$ cat config.mk
export PLATFORM = asap7
export DESIGN_NAME = wb_write_queue
export DESIGN_NICKNAME = d
export VERILOG_FILES = /design/src/rtl/wb_pkg.sv /design/src/rtl/wb_queue_mem.sv /design/src/rtl/wb_write_queue.sv
export SDC_FILE = /design/constraint.sdc
export NUM_CORES = 1
export LEC_CHECK = 0
export ABC_CLOCK_PERIOD_IN_PS = 280
export BUFFER_PORTS_ARGS = -buffer_cell BUFx4_ASAP7_75t_R
export CORE_ASPECT_RATIO = 0.7
export CORE_MARGIN = 1
export CORE_UTILIZATION = 46
export CORNER = TC
export CTS_BUF_LIST = BUFx8_ASAP7_75t_R
export CTS_CLUSTER_SIZE = 30
export DETAILED_ROUTE_END_ITERATION = 8
export HOLD_SLACK_MARGIN = 5.0
export PLACE_DENSITY_LB_ADDON = 0.15
export SYNTH_ARGS = -nofsm -noshare
export SYNTH_HDL_FRONTEND = slang
export SYNTH_SLANG_ARGS = --single-unit
$ cat constraint.sdc
# times in ps, capacitances in fF
create_clock -name clock -period 280 [get_ports clock]
set_clock_uncertainty 10 [all_clocks]
set_input_delay 14 -clock clock [delete_from_list [all_inputs] [get_ports clock]]
set_output_delay 14 -clock clock [all_outputs]
set_load 0.5 [all_outputs]
$ cat src/rtl/wb_pkg.sv
// Shared constants and the entry record for the register write queue.
//   DEPTH  : default number of queue entries (power of two)
//   WIDTH  : default write-data width
//   IDX_W  : destination register index width (drives a 3-to-8 decoder)
//   CNT_W  : width of the occupancy count (holds 0..DEPTH)
//   entry_t: one queued write (index, data)
package wb_pkg;

    localparam int unsigned DEPTH = 4;
    localparam int unsigned WIDTH = 32;
    localparam int unsigned IDX_W = 3;
    localparam int unsigned CNT_W = 3;

    typedef struct packed {
        logic [IDX_W-1:0] index;
        logic [WIDTH-1:0] data;
    } entry_t;

endpackage

$ cat src/rtl/wb_queue_mem.sv
// Entry storage and read/write pointers for wb_write_queue.
// Ports:
//   clock, reset_n     : clock, asynchronous active-low reset (pointers only)
//   push, pop          : advance write / read pointer (callers gate these)
//   flush              : return both pointers to zero, overrides push/pop
//   wr_index, wr_data  : entry written at the write pointer on push
//   rd_index, rd_data  : current head entry (combinational read)
module wb_queue_mem
    import wb_pkg::*;
#(
    parameter int unsigned DEPTH = wb_pkg::DEPTH,
    parameter int unsigned WIDTH = wb_pkg::WIDTH
) (
    input  logic             clock,
    input  logic             reset_n,
    input  logic             push,
    input  logic             pop,
    input  logic             flush,
    input  logic [IDX_W-1:0] wr_index,
    input  logic [WIDTH-1:0] wr_data,
    output logic [IDX_W-1:0] rd_index,
    output logic [WIDTH-1:0] rd_data
);

    localparam int unsigned PTR_W = (DEPTH > 1) ? $clog2(DEPTH) : 1;

    logic [IDX_W+WIDTH-1:0] store [DEPTH];
    logic [PTR_W-1:0]       wr_ptr;
    logic [PTR_W-1:0]       rd_ptr;

    // Explicit wrap keeps the DEPTH=1 case correct where PTR_W exceeds log2.
    function automatic logic [PTR_W-1:0] next_ptr(input logic [PTR_W-1:0] p);
        return (p == PTR_W'(DEPTH - 1)) ? '0 : p + 1'b1;
    endfunction

    always_ff @(posedge clock or negedge reset_n) begin
        if (!reset_n) begin
            wr_ptr <= '0;
            rd_ptr <= '0;
        end else if (flush) begin
            wr_ptr <= '0;
            rd_ptr <= '0;
        end else begin
            if (push) wr_ptr <= next_ptr(wr_ptr);
            if (pop)  rd_ptr <= next_ptr(rd_ptr);
        end
    end

    // Storage contents are don't-care until written, so no reset here.
    always_ff @(posedge clock) begin
        if (push && !flush) store[wr_ptr] <= {wr_index, wr_data};
    end

    assign {rd_index, rd_data} = store[rd_ptr];

endmodule

$ cat src/rtl/wb_write_queue.sv
// Register-file write queue: buffers (index, data) write requests and drains
// them one per cycle onto a 3-to-8 decoder select/enable plus data bus.
// Ports:
//   clock, reset_n        : clock, asynchronous active-low reset
//   in_valid/in_ready     : request handshake; in_ready = count < DEPTH
//   in_index, in_data     : destination index (0 = discard) and write data
//   stall                 : holds the queue, no draining while high
//   flush                 : synchronous discard of queued and in-flight writes
//   out_sel0..2           : registered head index bits to decoder in0..in2
//   out_enable            : decoder enable, one cycle per drained write
//   out_data              : registered data accompanying out_enable
//   count                 : number of stored entries (0..DEPTH)
module wb_write_queue
    import wb_pkg::*;
#(
    parameter int unsigned DEPTH = wb_pkg::DEPTH,
    parameter int unsigned WIDTH = wb_pkg::WIDTH
) (
    input  logic             clock,
    input  logic             reset_n,
    input  logic             in_valid,
    output logic             in_ready,
    input  logic [IDX_W-1:0] in_index,
    input  logic [WIDTH-1:0] in_data,
    input  logic             stall,
    input  logic             flush,
    output logic             out_sel0,
    output logic             out_sel1,
    output logic             out_sel2,
    output logic             out_enable,
    output logic [WIDTH-1:0] out_data,
    output logic [CNT_W-1:0] count
);

    logic             push;
    logic             pop;
    logic [IDX_W-1:0] head_index;
    logic [WIDTH-1:0] head_data;
    logic [IDX_W-1:0] sel_q;

    // Ready depends on registered count only, so a full queue stays closed
    // even on an edge where it is also popping.
    assign in_ready = (32'(count) < DEPTH);

    // Index 0 completes the handshake but is never stored.
    assign push = in_valid && in_ready && !flush && (in_index != '0);
    assign pop  = (count != '0) && !stall && !flush;

    wb_queue_mem #(
        .DEPTH (DEPTH),
        .WIDTH (WIDTH)
    ) u_mem (
        .clock    (clock),
        .reset_n  (reset_n),
        .push     (push),
        .pop      (pop),
        .flush    (flush),
        .wr_index (in_index),
        .wr_data  (in_data),
        .rd_index (head_index),
        .rd_data  (head_data)
    );

    always_ff @(posedge clock or negedge reset_n) begin
        if (!reset_n) begin
            count <= '0;
        end else if (flush) begin
            count <= '0;
        end else begin
            case ({push, pop})
                2'b10:   count <= count + 1'b1;
                2'b01:   count <= count - 1'b1;
                default: count <= count;
            endcase
        end
    end

    // pop is already low under flush, so the enable pulse is suppressed too.
    always_ff @(posedge clock or negedge reset_n) begin
        if (!reset_n) begin
            out_enable <= 1'b0;
            sel_q      <= '0;
            out_data   <= '0;
        end else begin
            out_enable <= pop;
            if (pop) begin
                sel_q    <= head_index;
                out_data <= head_data;
            end
        end
    end

    assign out_sel0 = sel_q[0];
    assign out_sel1 = sel_q[1];
    assign out_sel2 = sel_q[2];

endmodule
# After elaboration in Yosys (flattened, before gate mapping)
# Memory sizes are Yosys's and may differ from the RTL's. A register that Yosys moved wholly into a read port is not among the register bits.
# Index checks and enable logic that the tools add are counted.
totals:
  regBits: 8
  latchBits: 0
  ram_bits: 140
  romBits: 0
  out_inout_bits: 40
  n_memories: 1
memory_table:
  columns: ["name", "depth", "word_bits", "read_ports", "rd_clocked_by_memory_dff", "write_ports", "line_no", "rtl"]
  rows:
  - ["u_mem.store", 4, 35, 1, 1, 1, "wb_queue_mem.sv:27", "logic [IDX_W+WIDTH-1:0] store [DEPTH];"]
op_classes:
  n_addsub: 4
  n_mul: 0
  n_div: 0
  order_cmp: 1
  eq_ne: 4
  shift: 0
  muxes: 10
  bitwise_logic: 0
  reduce_logical: 14
ops:
  columns: ["operator", "count"]
  rows:
  - ["2-bit 2-to-1 mux", 6]
  - ["3-bit nonzero test", 3]
  - ["2-bit equality test (second input constant)", 3]
  - ["1-bit logical AND", 6]
  - ["3-bit one-hot mux with 2 select lines", 1]
  - ["2-bit by 1-bit adder with 2-bit output (second input constant)", 2]
  - ["2-bit nonzero test", 2]
  - ["3-bit by 1-bit adder with 3-bit output (second input constant)", 1]
  - ["1-bit logical NOT", 3]
  - ["3-bit < comparator (second input constant)", 1]
  - ["3-bit 2-to-1 mux", 1]
  - ["3-bit by 1-bit subtractor with 3-bit output (second input constant)", 1]
  - ["2-bit by 1-bit equality test with 1-bit output (second input constant)", 1]
  - ["1-bit 2-to-1 mux", 2]

# Depth between registers and ports, before layout
logic_depth:
  depth_word: 7
  depth_mapped: 7
  mapped_depth_nobuf: 6

# Cells and area by module
# A second synthesis with hierarchy kept.
unflattened:
  hier_cells: 1039
  area_unflattened_um2: 130.797
modules_own_cells:
  columns: ["mod", "instances", "cells_each", "area_each_um2", "seq_area_each_um2"]
  rows:
  - ["wb_queue_mem", 1, 863, 105.093, 42.340]
  - ["wb_write_queue", 1, 176, 25.705, 14.784]

# Worst setup path before layout
# OpenSTA, ideal clock, no wires.
synth_path:
  path_kind: "flip-flop to flip-flop"
  startpoint: "reg count[2]"
  endpoint: "reg count[2]"
  arrival_time_ps: 269.5
  required_time_ps: 251.2
  setup_slack_ps: -18.4
  path_stages_with_launch: 7
  period_less_slack_ps: 298.4
  path_cell_list: "DFFASRHQNx1 -> AND2x2 -> AOI211x1 -> FAx1 -> OR4x1 -> OAI21x1 -> OA21x2"
synth_between:
  elab_chain_cells: 7
  word_cells_on_any_way: 14
  classes_between: "add/sub (2); order compare (1); eq/ne (2); mux (2); reduce/logical (7)"
synth_rtl:
  columns: ["item", "line_no", "rtl"]
  rows:
  - ["start, declared", "wb_write_queue.sv:32", "output logic [CNT_W-1:0] count"]
  - ["start signal, assigned", "wb_write_queue.sv:71", "2'b10: count <= count + 1'b1;"]
  - ["start signal, assigned", "wb_write_queue.sv:72", "2'b01: count <= count - 1'b1;"]
  - ["start signal, assigned", "wb_write_queue.sv:73", "default: count <= count;"]
  - ["3-bit < comparator", "wb_write_queue.sv:43", "assign in_ready = (32'(count) < DEPTH);"]
  - ["1-bit logical AND (3 in a row)", "wb_write_queue.sv:46", "assign push = in_valid && in_ready && !flush && (in_index != '0);"]
  - ["2-bit by 1-bit equality test with 1-bit output / 2-bit equality test (equally long branches)", "wb_write_queue.sv:70", "case ({push, pop})"]
  - ["3-bit one-hot mux with 2 select lines", "wb_write_queue.sv:70", null]
  - ["3-bit 2-to-1 mux", "wb_write_queue.sv:67", "end else if (flush) begin"]
# Several ways; a longest one is shown, not always the timed one.
# A chain may end at the register's enable or synchronous reset.

==> metrics.yaml <==
floorplanning:
  coreArea_um2: 253.6
  die_h_um: 15.45
  die_area_um2: 327.6
  fp.dieW_um: 21.21
  initial_core_util: 0.4685
  ios: 80
  rows: 49
drt:
  routed_wl_um: 2188
  wire_per_inst_um: 1.819
  vias: 7988
  drtIter0Drc: 141
  wl_m2_um: 1012
  drc: 0
  vias_per_cell: 6.640
  wl_m4_um: 173
  m3_length_um: 954
  drt_first_pass_iters: 3
  ant_nets: 0
power_and_ir_drop:
  total_leakage_power_nw: 121.6
  combinationalPowerShare: 0.287
  p_int_w: 0.001853
  power.switching_w: 0.0006855
  ir_drop_v: 0.004812
  switching_share: 0.2701
  sequentialPowerShare: 0.500
  p_clk_frac: 0.213
  power.density_mw_per_mm2: 17910
synthesis:
  yosys_warnings: 1
  synthesis.area_um2: 118.8
  synth_comb_area_leader: "compound AO/OA/AOI/OAI gates"
  synth_fa_ha_area_frac: 0.001718
  syn_avg_cell_area_um2: 0.1340
  synth_xor_area_frac: 0.004049
  ys_types: 31
  ys_seq_elements: 183
  synth_compound_area_frac: 0.2213
  async_flop_share: 0.2350
  syn-instance-count: 887
  synth_top_area_frac: 0.3436
  synth_ff_type: "DFFHQNx1"
  yosys.area_share.simple: 0.2001
  yosysTopAreaCell: "DFFHQNx1"
  synth-seq-area-share: 0.4807
  ys_top_cells_by_area: "DFFHQNx1, DFFASRHQNx1, AO21x1"
cts:
  clockBufferDepth: 2
  h-tree-depth: 4
  ctsRootBufferMaster: "BUFx8"
  cts.sink_count: 183
  cts_inserted_buffers: 17
  clk_latency_ps: 66
  cts.clk_slew.worst_paths_ps: 22
  cts_tree: "done"
status:
  violations: "setup timing"
  status: "finished with violations"
timing:
  timing.final.crit_share: 1.026
  drv_slew: 0
  final.setup.worst_slack_ps: -7.310
  max-slew-margin-rel: 0.3362
  rsz0062_at_grt: "true"
  layout_min_cycle_time_ps: 287.3
  setup_viol: 7
  worst_pin_slew_ps: 212.4
  hold_violations: 0
  fmax_mhz: 3481
critical_path:
  r2r_end: "out_data[25]"
  slowest_delay_ps: 79
  path_cells: "BUFx24 > NAND2x1 > OA211x2 > OR3x1 > OA21x2"
  path_class: "reg -> reg"
  start_kind: "register"
  r2r_cells: 5
  r2r-start: "u_mem.rd_ptr[0]"
  r2r_slack_ps: -7
  required_ps: 317
  path_depth: 5
  cp.arrival_ps: 324
  cp-startpoint: "u_mem.rd_ptr[0]"
  crit_path_end: "out_data[25]"
  end_kind: "register"
  path_buf_inv: 1
  path_max_fanout: 82
  crit_path_top_delay_cell: "DFFASRHQNx1"
  crit_family: "flip-flops"
global_route:
  grt_pass1_wl_um: 3590
  grt-ovfl-total: 0
  grt_max_degree: 83
  grt_usage: 0.08376
  grt_pass1_vias: 7559
job:
  drv_cap: 0
placement:
  portBuffers: 79
  place_inst: 1074
  place_congestion: 0.5273
  hpwl_um: 1399
worst_hold_path:
  hold_path_class: "in -> reg"
cells_and_area:
  fin_nets: 1133
  syn_to_final_growth_pct: 19.28
  layout-drive-gt1-share: 0.3620
  final_cell_mix: "DFFHQNx1, INVx1, AO21x1, NAND2x1, NOR2x1"
  layout_commonest_cell: "DFFHQNx1"
  num_antenna_cells: 0
  final_util: 0.5588
  finalNonFillerCells: 1203
## Yosys cell counts (all sizes together) (3+ instances only)
cell type,n
OR4,3
AO21,107
NAND2,106
DFFASRHQN,43
OR3,38
BUF,60
AND5,3
DFFHQN,140
AND2,4
OA21,74
NOR2,104
INV,117
OA211,70
OAI21,3
## power by group through the flow
| stage | sequential [W] | combinational (W) | clock [W] |
|---|---|---|---|
| 2_1_floorplan | 0.00128 | 0.000515 | 0 |
| 3_3_place_gp | 0.00129 | 0.000699 | 0 |
| 3_5_place_dp | 0.00129 | 0.000703 | 0 |
| 4_1_cts | 0.00127 | 0.000728 | 0.000547 |
| 5_1_grt | 0.00128 | 0.000774 | 0.000569 |
| 6_report | 0.00127 | 0.000728 | 0.000540 |
## tightest hold or removal path: cells and delay by family
| kind | cells | cell delay (ps) |
|---|---|---|
| AO/OA/AOI/OAI | 1 | 21 |
| buffers and inverters | 3 | 61 |
## area by class of cell
class                      count  area [um2]
fill                        1386       111.9
sequential                   183       57.12
multi-input combinational    526       51.18
timing repair buffer         204       18.92
inverter                     117       5.147
clock buffer                  20       3.499
tap                           98       2.858
tie                           43       1.881
clock inverter                12       1.123
## layer usage
metal / GRT usage / share of wire / vias up
M7: 0 / 0 / -
M6: 0 / 0 / 0
M5: 0.01951 / 0.022 / 0
M4: 0.02700 / 0.079 / 61
M3: 0.1531 / 0.44 / 345
M2: 0.2116 / 0.46 / 4331
M1: - / - / 3251
## flip-flops by register name (all words and copies together), names as in the netlist
signal and cells:
u_mem.wr_ptr 2, out_enable 1, u_mem.rd_ptr 2, sel_q 3
u_mem.store 140, out_data 32, count 3
## through the flow
step	setup TNS [ps]	setup WS (ps)	cell area (um2)	hold WS (ps)	total power, W
global route	-5.704	-1.656	141.7	5.233	0.002626
global placement	0	10.12	129.4	29.56	0.001994
floorplan	-19.23	-9.720	120.7	-17.16	0.001799
finish	-35.42	-7.310	141.7	7.876	0.002538
CTS	0	7.225	140.7	5.198	0.002543
detailed placement	0	8.372	129.4	29.00	0.001997
## worst min-delay path by stage
| stage | start | to | cells past startpoint |
|---|---|---|---|
| 6_report | in_data[27] | u_mem.store[0][27] | 4 |
| 5_1_grt | in_data[22] | u_mem.store[1][22] | 4 |
| 4_1_cts | in_data[3] | u_mem.store[1][3] | 4 |
| 3_5_place_dp | reset_n | out_data[28] | 1 |
| 3_3_place_gp | reset_n | out_data[28] | 1 |
| 2_1_floorplan | reset_n | count[0] | 0 |
## what timing repair did
item / in CTS / in global routing
endpoints found under the hold margin: 190 / 9
endpoints found under the setup margin: 0 / 49
hold buffers: 92 / 5
resized for setup: 0 / 13
setup buffers: 0 / 0
## kinds of logic after synthesis
logic type,count (synthesis)
simple gates,263
fa+ha+maj,1
xor+xnor,3
flops,183
compound gates,259
other cells,1
buf+inv,177
Power figures use the tool's default switching activity.
